## config.mk

```make
export PLATFORM = asap7
export DESIGN_NAME = uart_led_cmd_rx
export DESIGN_NICKNAME = d
export VERILOG_FILES = /design/src/rtl/uart_led_cmd_rx.sv
export SDC_FILE = /design/constraint.sdc
export NUM_CORES = 1
export LEC_CHECK = 0
export ABC_CLOCK_PERIOD_IN_PS = 290
export BUFFER_PORTS_ARGS = -buffer_cell BUFx2_ASAP7_75t_R
export CAP_MARGIN = 10
export CELL_PAD_IN_SITES_DETAIL_PLACEMENT = 2
export CELL_PAD_IN_SITES_GLOBAL_PLACEMENT = 2
export CORE_ASPECT_RATIO = 0.75
export CORE_MARGIN = 1.2
export CORE_UTILIZATION = 39
export CORNER = TC
export DETAILED_ROUTE_END_ITERATION = 10
export PLACE_DENSITY = 0.79
export SYNTH_ARGS = -nofsm -noshare
export SYNTH_HDL_FRONTEND = slang
export SYNTH_SLANG_ARGS = --single-unit
```

## constraint.sdc

```tcl
# times in ps, capacitances in fF
create_clock -name clk -period 290 [get_ports clk]
set_input_delay 14.5 -clock clk [delete_from_list [all_inputs] [get_ports clk]]
set_output_delay 14.5 -clock clk [all_outputs]
set_load 2 [all_outputs]
```

## src/rtl/uart_led_cmd_rx.sv

```systemverilog
// -----------------------------------------------------------------------------
// uart_led_cmd_rx
//
// Remote-control receive path for the LED board. A UART 8N1 receiver feeds a
// small command decoder that drives the eight LEDs from bytes sent by a host.
//
// Commands (first byte of a command):
//   'L' (0x4C) : the next byte is loaded into leds
//   'T' (0x54) : the next byte is an XOR mask applied to leds
//   'R' (0x52) : rotate leds left by one, bit 7 wraps to bit 0
//   'C' (0x43) : clear leds
//   anything else is ignored without a pulse
//
// Ports:
//   clk        in   system clock, all logic on posedge
//   rst_n      in   asynchronous active-low reset
//   rx         in   asynchronous serial line, idles high
//   leds       out  [7:0] registered LED drive (0x01 out of reset)
//   cmd_valid  out  one-cycle pulse when a command has been executed
//   frame_err  out  one-cycle pulse when a stop bit is sampled low
// -----------------------------------------------------------------------------
module uart_led_cmd_rx #(
    parameter int CLK_FREQ       = 25_000_000,
    parameter int BAUD           = 115200,
    parameter int TIMEOUT_CYCLES = 1_000_000
) (
    input  logic       clk,
    input  logic       rst_n,
    input  logic       rx,
    output logic [7:0] leds,
    output logic       cmd_valid,
    output logic       frame_err
);

    localparam int CLKS_PER_BIT = CLK_FREQ / BAUD;
    localparam int HALF_BIT     = CLKS_PER_BIT / 2;
    localparam int CNT_W        = $clog2(CLKS_PER_BIT + 1);
    localparam int TO_W         = $clog2(TIMEOUT_CYCLES + 1);

    localparam logic [CNT_W-1:0] BIT_LAST  = CNT_W'(CLKS_PER_BIT - 1);
    localparam logic [CNT_W-1:0] HALF_LAST = CNT_W'(HALF_BIT - 1);
    localparam logic [TO_W-1:0]  TO_LAST   = TO_W'(TIMEOUT_CYCLES - 1);

    // Bit-level receiver states
    localparam logic [2:0] S_IDLE      = 3'd0;
    localparam logic [2:0] S_START     = 3'd1;
    localparam logic [2:0] S_DATA      = 3'd2;
    localparam logic [2:0] S_STOP      = 3'd3;
    localparam logic [2:0] S_WAIT_HIGH = 3'd4;

    // Command decoder states
    localparam logic CMD_WAIT = 1'b0;
    localparam logic ARG_WAIT = 1'b1;

    localparam logic [7:0] OP_LOAD   = 8'h4C;
    localparam logic [7:0] OP_TOGGLE = 8'h54;
    localparam logic [7:0] OP_ROTATE = 8'h52;
    localparam logic [7:0] OP_CLEAR  = 8'h43;

    logic             rx_p0;
    logic             rx_p1;
    logic             rx_p2;
    logic [2:0]       bit_state;
    logic [CNT_W-1:0] clk_cnt;
    logic [2:0]       bit_idx;
    logic [7:0]       rx_byte;
    logic             byte_vld;
    logic             cmd_state;
    logic             is_toggle;
    logic [TO_W-1:0]  to_cnt;

    // -------------------------------------------------------------------------
    // Synchronizer: rx_p1 is the only copy of rx used by the logic; rx_p2 is
    // its one-cycle-old value for falling-edge detection.
    // -------------------------------------------------------------------------
    always_ff @(posedge clk or negedge rst_n) begin
        if (!rst_n) begin
            rx_p0 <= 1'b1;
            rx_p1 <= 1'b1;
            rx_p2 <= 1'b1;
        end else begin
            rx_p0 <= rx;
            rx_p1 <= rx_p0;
            rx_p2 <= rx_p1;
        end
    end

    // -------------------------------------------------------------------------
    // Bit FSM: byte_vld / frame_err are registered on the stop-bit sample edge
    // -------------------------------------------------------------------------
    always_ff @(posedge clk or negedge rst_n) begin
        if (!rst_n) begin
            bit_state <= S_IDLE;
            clk_cnt   <= '0;
            bit_idx   <= 3'd0;
            rx_byte   <= 8'h00;
            byte_vld  <= 1'b0;
            frame_err <= 1'b0;
        end else begin
            byte_vld  <= 1'b0;
            frame_err <= 1'b0;
            case (bit_state)
                S_IDLE: begin
                    clk_cnt <= '0;
                    if (rx_p2 && !rx_p1) begin
                        bit_state <= S_START;
                    end
                end
                S_START: begin
                    if (clk_cnt == HALF_LAST) begin
                        clk_cnt <= '0;
                        bit_idx <= 3'd0;
                        // A line that is high again at mid start bit was a glitch
                        bit_state <= rx_p1 ? S_IDLE : S_DATA;
                    end else begin
                        clk_cnt <= clk_cnt + 1'b1;
                    end
                end
                S_DATA: begin
                    if (clk_cnt == BIT_LAST) begin
                        clk_cnt <= '0;
                        rx_byte <= {rx_p1, rx_byte[7:1]};
                        if (bit_idx == 3'd7) begin
                            bit_state <= S_STOP;
                        end else begin
                            bit_idx <= bit_idx + 3'd1;
                        end
                    end else begin
                        clk_cnt <= clk_cnt + 1'b1;
                    end
                end
                S_STOP: begin
                    if (clk_cnt == BIT_LAST) begin
                        clk_cnt <= '0;
                        if (rx_p1) begin
                            byte_vld  <= 1'b1;
                            bit_state <= S_IDLE;
                        end else begin
                            frame_err <= 1'b1;
                            bit_state <= S_WAIT_HIGH;
                        end
                    end else begin
                        clk_cnt <= clk_cnt + 1'b1;
                    end
                end
                S_WAIT_HIGH: begin
                    clk_cnt <= '0;
                    if (rx_p1) begin
                        bit_state <= S_IDLE;
                    end
                end
                default: begin
                    clk_cnt   <= '0;
                    bit_state <= S_IDLE;
                end
            endcase
        end
    end

    // -------------------------------------------------------------------------
    // Command FSM: acts one cycle after byte_vld / frame_err
    // -------------------------------------------------------------------------
    always_ff @(posedge clk or negedge rst_n) begin
        if (!rst_n) begin
            cmd_state <= CMD_WAIT;
            is_toggle <= 1'b0;
            to_cnt    <= '0;
            leds      <= 8'h01;
            cmd_valid <= 1'b0;
        end else begin
            cmd_valid <= 1'b0;
            case (cmd_state)
                CMD_WAIT: begin
                    to_cnt <= '0;
                    if (byte_vld) begin
                        case (rx_byte)
                            OP_LOAD: begin
                                is_toggle <= 1'b0;
                                cmd_state <= ARG_WAIT;
                            end
                            OP_TOGGLE: begin
                                is_toggle <= 1'b1;
                                cmd_state <= ARG_WAIT;
                            end
                            OP_ROTATE: begin
                                leds      <= {leds[6:0], leds[7]};
                                cmd_valid <= 1'b1;
                            end
                            OP_CLEAR: begin
                                leds      <= 8'h00;
                                cmd_valid <= 1'b1;
                            end
                            default: begin
                            end
                        endcase
                    end
                end
                ARG_WAIT: begin
                    if (frame_err) begin
                        cmd_state <= CMD_WAIT;
                    end else if (byte_vld) begin
                        // Any value is data here, opcodes included
                        leds      <= is_toggle ? (leds ^ rx_byte) : rx_byte;
                        cmd_valid <= 1'b1;
                        cmd_state <= CMD_WAIT;
                    end else if (to_cnt == TO_LAST) begin
                        cmd_state <= CMD_WAIT;
                    end else begin
                        to_cnt <= to_cnt + 1'b1;
                    end
                end
                default: begin
                    cmd_state <= CMD_WAIT;
                end
            endcase
        end
    end

endmodule

```

# Word level (Yosys, flattened, before mapping)
# Cells that the tools add are included.
[op_classes]
addsub = 3
bitwise = 2
reduce_logical = 14
muxes = 44
eq_ne = 25
[op_table]
columns = ["cell", "n"]
rows = [
  ["$mux 20", 3],
  ["$mux 8", 6],
  ["$pmux 8 s2", 3],
  ["$eq 8x7->1 const B", 5],
  ["$pmux 20 s2", 1],
  ["$mux 3", 10],
  ["$ne 2x2->1 const B", 12],
  ["$add 20x1->20 const B", 1],
  ["$eq 20x20->1 const B", 1],
  ["$mux 1", 15],
  ["$pmux 3 s5", 1],
  ["$add 8x1->8 const B", 1],
  ["$eq 8x8->1 const B", 1],
  ["$reduce_and 4->1", 2],
  ["$xor 8x8->8", 1],
  ["$eq 3x2->1 const B", 2],
  ["$eq 3x3->1 const B", 2],
  ["$pmux 1 s2", 3],
  ["$pmux 3 s2", 1],
  ["$reduce_and 3->1", 2],
  ["$reduce_and 6->1", 1],
  ["$reduce_or 2->1", 3],
  ["$reduce_bool 2->1", 2],
  ["$add 3x1->3 const B", 1],
  ["8 further kinds", 8],
]
[totals]
wordCells = 102
input_bits = 3
output_inout_bits = 10
regBits = 58

# Logic depth before layout (Yosys ltp)
# Gate-level depths: netlist (run 1).
[logic_depth]
depth_word = 5
ltp_mapped = 7
mapped_depth_nobuf = 5

# Least setup slack after synthesis (run 1)
# No wires, ideal clock.
[synth_timing]
path_kind = "register -> register"
startpoint = "register to_cnt[0]"
endpoint = "register to_cnt[16]"
synth_period_minus_slack_ps = 296.6
t_required_ps = 270.4
setup_ps = 19.6
n_path_buf = 1
path_stages_with_launch = 7
setup_slack_ps = -6.6
arrival_ps = 277.1
cell_sequence = "DFFASRHQNx1 OR4x1 BUFx6f OR5x1 OR4x1 INVx1 OA211x2"
[synth_via]
elab_chain_cells = 5
elab_cells_between_ends = 8
cone_classes = "add/sub (1); eq/ne (2); mux (4); reduce/logical (1)"
[synth_rtl]
columns = ["element", "line", "text"]
rows = [
  ["from (decl)", "70", "logic [TO_W-1:0] to_cnt;"],
  ["from (signal assigned)", "209", "to_cnt <= to_cnt + 1'b1;"],
  ["$add 20x1->20", "209", ""],
  ["$mux 20", "206", "end else if (to_cnt == TO_LAST) begin"],
  ["$mux 20", "201", "end else if (byte_vld) begin"],
  ["$mux 20", "199", "if (frame_err) begin"],
  ["$pmux 20 s2", "172", "case (cmd_state)"],
]
# Parallel ways exist; a longest one is shown, timed or not. The select of a mux whose other input is x is not followed.
# A chain may end at the register's enable or synchronous reset.

# Worst setup path in the final report (run 1)
[layout_timing]
startpoint = "register to_cnt[2]"
endpoint = "register to_cnt[16]"
# Same word-level chain as after synthesis.

==> flow_summary.ini, run 1 <==
[route]
route.detailed.drc = 0
drt_iter0_markers = 117
vias = 3311
finalWirelength_um = 964
drtAntennaViolNets = 0
dr.pass1.iters = 4
vias_per_cell = 6.72
routedWlPerCell_um = 1.96

[placement]
port_buffers = 12
place_area_um2 = 53.9
routabilityCongestion = 0.524
hpwl_um = 718

[sta]
hold_violations = 0
tns_ps = 0
fin_crit_sh = 0.969
worst_pin_slew_ps = 146
finalMaxSlewViolations = 0
maxSlewHeadroom = 0.544
fin_skew_ps = 4.36
fin_crit_ps = 281
rsz0062_at_grt = false
max_freq_ghz = 3.56
setup_viol = 0

[setup_path]
regToRegSetupSlack_ps = 9
worst-path-buf-inv = 1
timing.rr.start = to_cnt[2]
cp_max_fo = 7
start_kind = flop
worstSetupEndpointType = flop
path_cells = OR4x1, OR5x1, OR4x1, INVx1, OA211x2
slowest_delay_ps = 66
cp_common_cell = OR4x1
arrival_ps = 325
r2r_cells = 5
critPathSlowestCell = DFFASRHQNx1
r2r-end = to_cnt[16]
critical_path_class = flop to flop
path_delay_family = simple AND/OR/NAND/NOR gates
required_ps = 334

[cts]
insertion_delay_ps = 62
cts.reportedPaths.clkPinSlew_ps = 22
clockBufferDepth = 2
cts_buffers = 9
cts_max_level = 3
post_cts_resized = 0
clock-sinks = 58
cts_tree = done
cts_root_buffer = BUFx4

[power_and_ir_drop]
power_density_nw_per_um2 = 9400
seqPwrFrac = 0.346
clock_power_share = 0.381
switchingPower_w = 0.000191
ir_worst_vdd_uv = 2790
leakage_nw = 43.9
internal_power_w = 0.000339
comb_power_share = 0.273
switching_share = 0.361

[synth]
yosys_warnings = 1
synthAdderAreaFrac = 0
synth-compound-area-share = 0.171
yosys.area.top_type = DFFASRHQNx1
syn_area_per_cell_um2 = 0.150
synthFlopType = DFFASRHQNx1
async_flop_share = 1.00
syn_area_um2 = 46.4
ys_seq_elements = 58
synth_top_area_frac = 0.474
synthTopCellsByArea = DFFASRHQNx1 (47%), NAND2x1 (4.3%), XNOR2x2 (4.1%)
yosys.area_share.xor_xnor = 0.0484
synth_seq_area_share = 0.474
synth_comb_area_leader = simple AND/OR/NAND/NOR gates
synthCells = 310
yosys.area_share.simple = 0.254
ys_types = 31

[min_path]
hold_path_class = primary input to asynchronous set/reset pin

[finish]
syn_to_final_growth_pct = 21.4
antenna-diode-count = 0
final_area_um2 = 56.3
drive_gt1_frac = 0.306
final_nets = 423

[floorplan]
die_h_um = 11.8
initial_utilization = 0.404
pin_count = 13
core-area_um2 = 115
die_w_um = 15.0
die_area_um2 = 178
rows = 34

[global_route]
grt.busiest_layer = M2
grtUsagem3 = 0.148
first_global_vias = 3352
grtUsageTotal = 0.0715
grt_pass1_wl_mm = 1.63
m2_usage = 0.162
grt_start_max_net_pins = 31
grtUsagem4 = 0.0218
grt_overflow = 0

[run_status]
status = completed

[flow_run]
max_cap_violations = 0
## worst register-to-register path: stages (launching register included)
cell	delay, ps
DFFASRHQNx1	66
OR4x1	60
OR5x1	56
OR4x1	40
INVx1	14
OA211x2	27
## stage by stage
stage          hold WS (ps)  worst slack, ps  cells  total power [W]  utilization
6_report               7.26             8.92    493         0.000529        0.490
3_3_place_gp           20.0             15.0    470         0.000328        0.469
2_1_floorplan         -12.2            -6.65    367         0.000299            -
5_1_grt                7.42             1.12    493         0.000551        0.490
3_5_place_dp           20.3             12.0    470         0.000330        0.469
4_1_cts                1.07             8.72    492         0.000532        0.489
## repair_timing
action,in CTS,in global routing
setup buffers,0,0
endpoints found under the hold margin,33,1
hold buffers,6,1
## how the worst max path moves through the flow
stage	start	to	slack, ps	cells after the start
after global routing	to_cnt[3]	to_cnt[18]	1	5
after detailed placement	to_cnt[3]	to_cnt[18]	12	5
after global placement	to_cnt[3]	to_cnt[16]	15	5
final	to_cnt[2]	to_cnt[16]	9	5
after CTS	to_cnt[2]	to_cnt[16]	9	5
after floorplan	to_cnt[0]	to_cnt[16]	-7	6
## state kept, by name, indices dropped and copies added, names as in the netlist, 3 cells and up
name and count:
bit_state 3, clk_cnt 8, leds 8, to_cnt 20
bit_idx 3, rx_byte 8
## placed cells by master, fill, tap and decap left out, types with 2 or more instances in the layout
| cell | synthesis | layout |
|---|---|---|
| OR5x1 | 5 | 5 |
| OA21x2 | 18 | 18 |
| OAI21x1 | 16 | 16 |
| AND3x1 | 15 | 15 |
| AND5x1 | 4 | 4 |
| AND2x2 | 9 | 9 |
| INVx1 | 34 | 34 |
| BUFx3 | 0 | 33 |
| NOR2x1 | 16 | 16 |
| BUFx4 | 0 | 9 |
| OR4x1 | 14 | 14 |
| AOI21x1 | 6 | 6 |
| XOR2x2 | 2 | 2 |
| AO21x1 | 2 | 2 |
| DFFASRHQNx1 | 58 | 58 |
| INVx3 | 0 | 3 |
| OA211x2 | 8 | 8 |
| BUFx10 | 0 | 2 |
| AO221x1 | 8 | 8 |
| OR2x2 | 8 | 8 |
| TIEHIx1 | 1 | 58 |
| BUFx8 | 0 | 2 |
| BUFx2 | 10 | 19 |
| OAI22x1 | 2 | 2 |
| NAND2x1 | 23 | 23 |
| XNOR2x2 | 12 | 12 |
| AOI211x1 | 3 | 3 |
| AND4x1 | 8 | 8 |
| OR3x1 | 21 | 21 |
## final cells by class
| type | instances | area [um2] |
|---|---|---|
| Multi-Input combinational cell | 205 | 22.0 |
| Sequential cell | 58 | 22.0 |
| Clock buffer | 13 | 1.68 |
| Timing Repair Buffer | 53 | 4.42 |
| Tap cell | 68 | 1.98 |
| Fill cell | 759 | 58.7 |
| Inverter | 35 | 1.55 |
| Tie cell | 58 | 2.54 |
| Clock inverter | 3 | 0.219 |
## layer usage
metal  part of all wire  routed length [um]
M2                 0.43                 418
M3                 0.50                 481
M4                0.051                  49
M5                0.015                  14
M6                    0                   0
M7                    0                   0
## cell usage after synthesis (2+ instances only)
| cell type | instances |
|---|---|
| AO21x1 | 2 |
| XNOR2x2 | 12 |
| OR5x1 | 5 |
| AND3x1 | 15 |
| OR2x2 | 8 |
| OAI21x1 | 16 |
| OA21x2 | 18 |
| NAND2x1 | 23 |
| NOR2x1 | 16 |
| OAI22x1 | 2 |
| INVx1 | 34 |
| AOI211x1 | 3 |
| OA211x2 | 8 |
| XOR2x2 | 2 |
| BUFx2 | 10 |
| AND2x2 | 9 |
| AOI21x1 | 6 |
| AND5x1 | 4 |
| DFFASRHQNx1 | 58 |
| OR3x1 | 21 |
| OR4x1 | 14 |
| AND4x1 | 8 |
| AO221x1 | 8 |
## logic make-up (layout without fill, tap and decap cells)
| logic type | Yosys count | in the layout |
|---|---|---|
| AND/OR/NAND/NOR | 126 | 126 |
| AO/OA/AOI/OAI | 65 | 65 |
| flip-flops | 58 | 58 |
| buffers and inverters | 46 | 104 |
| XOR/XNOR | 14 | 14 |
| other | 1 | 58 |
## power groups by stage
stage / Sequential (W) / Clock [W] / Combinational, W
floorplan: 0.000182 / 0 / 0.000117
global placement: 0.000187 / 0 / 0.000141
detailed placement: 0.000187 / 0 / 0.000143
CTS: 0.000183 / 0.000205 / 0.000144
global route: 0.000184 / 0.000214 / 0.000153
finish: 0.000183 / 0.000202 / 0.000144
(Power assumes the default switching activity.)
==> run 2: changes to the inputs <==
--- a/config.mk
+++ b/config.mk
@@ -8,14 +8,14 @@
 export ABC_CLOCK_PERIOD_IN_PS = 290
 export BUFFER_PORTS_ARGS = -buffer_cell BUFx2_ASAP7_75t_R
 export CAP_MARGIN = 10
-export CELL_PAD_IN_SITES_DETAIL_PLACEMENT = 2
-export CELL_PAD_IN_SITES_GLOBAL_PLACEMENT = 2
+export CELL_PAD_IN_SITES_DETAIL_PLACEMENT = 0
+export CELL_PAD_IN_SITES_GLOBAL_PLACEMENT = 1
 export CORE_ASPECT_RATIO = 0.75
 export CORE_MARGIN = 1.2
-export CORE_UTILIZATION = 39
+export CORE_UTILIZATION = 40
 export CORNER = TC
 export DETAILED_ROUTE_END_ITERATION = 10
-export PLACE_DENSITY = 0.79
+export PLACE_DENSITY = 0.71
 export SYNTH_ARGS = -nofsm -noshare
 export SYNTH_HDL_FRONTEND = slang
 export SYNTH_SLANG_ARGS = --single-unit
==> run 2 against run 1 <==
Compared with the run above: register-to-register slack improved by 2 ps; wire length decreased by 12%; final area decreased by 0.54%; worst hold slack got worse by 6.1 ps; worst setup slack improved by 2.5 ps; power decreased by 3.1%; clock skew decreased by 0.87 ps; die area decreased by 2.1%; fmax increased by 0.89%; clock power decreased by 8%; count of clock-buffer cells in the layout increased by 1; highest routed layer unchanged.
==> flow_summary.ini, run 2 (synthesis results as in run 1) <==
[floorplan]
die_area_um2 = 174
rows = 33
core-area_um2 = 110
die_w_um = 14.8
initial_utilization = 0.421
pin_count = 13
die_h_um = 11.7

[power_and_ir_drop]
comb_power_share = 0.280
seqPwrFrac = 0.359
leakage_nw = 43.4
internal_power_w = 0.000329
clock_power_share = 0.362
power_density_nw_per_um2 = 9160
ir_worst_vdd_uv = 2920
switchingPower_w = 0.000184
p_total_w = 0.000513
switching_share = 0.359

[cts]
cts_max_level = 3
cts.reportedPaths.clkPinSlew_ps = 20
hold_buffers = 7
cts_setup_buffers = 0
cts_root_buffer = BUFx4
clockBufferDepth = 2
clock-sinks = 58
cts_tree = done
cts_buffers = 9
post_cts_resized = 0
insertion_delay_ps = 61

[route]
wl_m4_um = 56
m3WireLength_um = 405
routedWlPerCell_um = 1.74
vias = 3271
drt_iter0_markers = 83
finalWirelength_um = 851
drtAntennaViolNets = 0
dr.pass1.iters = 4
route.detailed.drc = 0
vias_per_cell = 6.68
m2Wirelength_um = 376

[finish]
largest_reg_flops = 20
syn_to_final_growth_pct = 20.7
top_register = to_cnt
final_cell_mix = DFFASRHQNx1 (58), TIEHIx1 (58), INVx1 (34), BUFx3 (34), NAND2x1 (23)
antenna-diode-count = 0
drive_gt1_frac = 0.304
final_nets = 423

[min_path]
hold_path_class = primary input to asynchronous set/reset pin

[global_route]
grt_pass1_wl_mm = 1.41
grt_overflow = 0
first_global_vias = 2977
grtUsageTotal = 0.0625
grt_start_max_net_pins = 25

[sta]
setup_viol = 0
fin_crit_ps = 279
finalMaxSlewViolations = 0
worst_pin_slew_ps = 112
maxSlewHeadroom = 0.650
max_freq_ghz = 3.59
rsz0062_at_grt = false
hold_ws_ps = 1.12
fin_crit_sh = 0.961
hold_violations = 0
setup_ws_ps = 11.4
fin_skew_ps = 3.49

[setup_path]
worstSetupEndpointType = flop
critical_path_class = flop to flop
arrival_ps = 334
required_ps = 345
start_kind = flop
cp_max_fo = 13

[run_status]
status = completed

[placement]
place_ws_ps = 14.9
port_buffers = 12
hpwl_um = 622
routabilityCongestion = 0.523

[flow_run]
max_cap_violations = 0
-- run 2: cell types whose count changed in the layout (fill, tap and decap cells not counted) --
cell,before,now
INVx4,0,1
BUFx2,19,21
BUFx3,33,34
BUFx10,2,1
BUFx6f,1,0
INVx3,3,0
-- run 2: final cells by class --
| class | instances | area, um2 |
|---|---|---|
| Multi-Input combinational cell | 205 | 22.0 |
| Inverter | 35 | 1.55 |
| Clock buffer | 14 | 1.62 |
| Timing Repair Buffer | 53 | 4.36 |
| Tap cell | 66 | 1.92 |
| Tie cell | 58 | 2.54 |
| Sequential cell | 58 | 22.0 |
| Fill cell | 596 | 54.2 |
| Clock inverter | 1 | 0.0875 |
-- run 2: path summary, 6_finish.rpt --
path / startpoint / to / slack, ps / cells past startpoint
max in group asynchronous: rst_n / leds[6] / 207 / 5
min reg2reg: rx_p0 / rx_p1 / 47 / 1
min in group clk: rx / rx_p0 / 4 / 4
max reg2reg: to_cnt[13] / to_cnt[3] / 11 / 6
max: to_cnt[13] / to_cnt[3] / 11 / 6
min: rst_n / rx_p0 / 1 / 4
-- run 2: worst max-delay path: stages, from the launching register on --
cell,delay [ps]
DFFASRHQNx1,71
AND4x1,34
AND5x1,43
AO31x2,45
BUFx3,33
OAI21x1,10
OA211x2,36
-- run 2: layer usage --
layer / vias to the layer above / share of wire / track usage
M1: 1254 / - / -
M2: 1847 / 0.44 / 0.152
M3: 150 / 0.48 / 0.118
M4: 20 / 0.066 / 0.0214
M5: 0 / 0.015 / 0.0139
M6: 0 / 0 / 0
M7: - / 0 / 0
-- run 2: power by group through the flow --
| stage | logic (W) | clock network [W] | registers, W |
|---|---|---|---|
| after floorplan | 0.000117 | 0 | 0.000182 |
| after global placement | 0.000141 | 0 | 0.000188 |
| after detailed placement | 0.000141 | 0 | 0.000188 |
| after CTS | 0.000143 | 0.000189 | 0.000184 |
| after global routing | 0.000150 | 0.000197 | 0.000185 |
| final | 0.000144 | 0.000186 | 0.000184 |
-- run 2: metrics by stage --
stage	util	setup TNS [ps]	cells	instance area, um2
after floorplan	-	-6.65	367	48.9
after global placement	0.488	0	468	53.8
after detailed placement	0.488	0	468	53.8
after CTS	0.509	0	490	56.0
after global routing	0.509	0	490	56.0
final	0.509	0	490	56.0
==> run 3: changes to the inputs <==
--- a/config.mk
+++ b/config.mk
@@ -15,7 +15,10 @@
 export CORE_UTILIZATION = 40
 export CORNER = TC
 export DETAILED_ROUTE_END_ITERATION = 10
+export GPL_ROUTABILITY_DRIVEN = 0
 export PLACE_DENSITY = 0.71
+export REMOVE_ABC_BUFFERS = 1
+export SLEW_MARGIN = 20
 export SYNTH_ARGS = -nofsm -noshare
 export SYNTH_HDL_FRONTEND = slang
 export SYNTH_SLANG_ARGS = --single-unit
==> run 3 against run 2 <==
Compared with the run above: fmax hardly changed; sequential cell count stayed put; clock skew down 0.28 ps; non-clock buffer count is 2 higher; combinational power down 3%; core utilization rose by 0.54 points; critical path type unchanged; highest routed layer unchanged.
==> flow_summary.ini, run 3 (synthesis results as in run 1) <==
[floorplan]
die_h_um = 11.7
core-area_um2 = 110
rows = 33
die_w_um = 14.8
pin_count = 13
initial_utilization = 0.421
die_area_um2 = 174

[setup_path]
critPathSlowestCell = DFFASRHQNx1
r2r_cells = 5
start_kind = flop
slowest_delay_ps = 77
regToRegSetupSlack_ps = 11
path_delay_family = simple AND/OR/NAND/NOR gates
required_ps = 333
critical_path_class = flop to flop
arrival_ps = 321
r2r-end = to_cnt[18]
worstSetupEndpointType = flop
cp_common_cell = OR5x1
path_cells = OR5x1, OR5x1, BUFx3, OR4x1, NAND2x1
worst-path-buf-inv = 1
cp_max_fo = 5
timing.rr.start = to_cnt[9]

[finish]
final_cell_mix = DFFASRHQNx1 (58), TIEHIx1 (58), INVx1 (34)
fin_util = 0.514
antenna-diode-count = 0
final_nets = 425
drive_gt1_frac = 0.308
top_register = to_cnt
syn_to_final_growth_pct = 22.0
largest_reg_flops = 20

[cts]
cts_setup_buffers = 0
hold_buffers = 8
cts_root_buffer = BUFx4
cts.reportedPaths.clkPinSlew_ps = 20
cts_tree = done
cts_max_level = 3
post_cts_resized = 0
cts_buffers = 9
clockBufferDepth = 2
clock-sinks = 58
insertion_delay_ps = 61

[global_route]
grtUsageTotal = 0.0628
grt_start_max_net_pins = 32
grt_pass1_wl_mm = 1.42
grt_overflow = 0
first_global_vias = 2994

[route]
route.detailed.drc = 0
routedWlPerCell_um = 1.70
drtAntennaViolNets = 0
vias_per_cell = 6.56
drt_iter0_markers = 110
dr.pass1.iters = 4
finalWirelength_um = 837
vias = 3228

[sta]
maxSlewHeadroom = 0.676
rsz0062_at_grt = false
fin_crit_ps = 279
fin_skew_ps = 3.21
setup_viol = 0
fin_crit_sh = 0.961
worst_pin_slew_ps = 104
hold_violations = 0
finalMaxSlewViolations = 0
max_freq_ghz = 3.59

[min_path]
min_path_cells = 4
min-delay-start = rx
hold_end = rx_p0
hold_path_class = primary input to flop

[run_status]
status = completed

[power_and_ir_drop]
clock_power_share = 0.399
switchingPower_w = 0.000182
seqPwrFrac = 0.341
leakage_nw = 44.7
internal_power_w = 0.000355
ir_worst_vdd_uv = 2930
power_density_nw_per_um2 = 9480
p_total_w = 0.000537
switching_share = 0.338
comb_power_share = 0.261

[flow_run]
max_cap_violations = 0

[placement]
port_buffers = 12
hpwl_um = 602
-- run 3: cell count changes in the layout (fill, tap and decap cells not counted), sizes merged --
cell | before | now
BUF | 67 | 70
INV | 36 | 35
-- run 3: worst max path at each step --
| stage | start | to | slack [ps] | depth (start not counted) |
|---|---|---|---|---|
| after floorplan | to_cnt[0] | to_cnt[16] | -12 | 5 |
| after global placement | to_cnt[9] | to_cnt[18] | 18 | 5 |
| after detailed placement | to_cnt[9] | to_cnt[18] | 14 | 5 |
| after CTS | to_cnt[9] | to_cnt[16] | 11 | 5 |
| after global routing | to_cnt[9] | to_cnt[18] | 3 | 5 |
| final | to_cnt[9] | to_cnt[18] | 11 | 5 |
-- run 3: tightest hold or removal path, delay by kind of cell --
kind,cells,cell delay [ps]
buffers and inverters,4,66
-- run 3: final cells by class --
| type | instances | area (um2) |
|---|---|---|
| sequential | 58 | 22.0 |
| inverter | 35 | 1.55 |
| timing repair buffer | 55 | 4.64 |
| tie | 58 | 2.54 |
| multi-input combinational | 205 | 22.0 |
| fill | 588 | 53.6 |
| tap | 66 | 1.92 |
| clock buffer | 15 | 2.03 |
-- run 3: metal layers --
| layer | GRT usage | vias to the layer above | routed length [um] |
|---|---|---|---|
| M1 | - | 1258 | - |
| M5 | 0.0185 | 0 | 16 |
| M6 | 0 | 0 | 0 |
| M3 | 0.114 | 134 | 388 |
| M2 | 0.156 | 1813 | 372 |
| M4 | 0.0200 | 23 | 59 |
| M7 | 0 | - | 0 |
-- run 3: metrics by stage --
stage | worst slack (ps) | hold WS [ps] | setup TNS (ps) | cells | instance area (um2)
5_1_grt | 2.59 | 0.607 | 0 | 492 | 56.6
3_5_place_dp | 14.0 | 20.1 | 0 | 469 | 54.0
2_1_floorplan | -11.8 | -12.2 | -98.5 | 356 | 48.0
6_report | 11.3 | 3.73 | 0 | 492 | 56.6
3_3_place_gp | 18.2 | 20.1 | 0 | 469 | 54.0
4_1_cts | 10.8 | 0.694 | 0 | 492 | 56.6
-- run 3: power by group through the flow --
stage / logic [W] / registers [W] / clock network, W
global placement: 0.000138 / 0.000187 / 0
detailed placement: 0.000138 / 0.000187 / 0
global route: 0.000149 / 0.000185 / 0.000224
CTS: 0.000140 / 0.000183 / 0.000217
finish: 0.000140 / 0.000183 / 0.000214
floorplan: 0.000101 / 0.000193 / 0
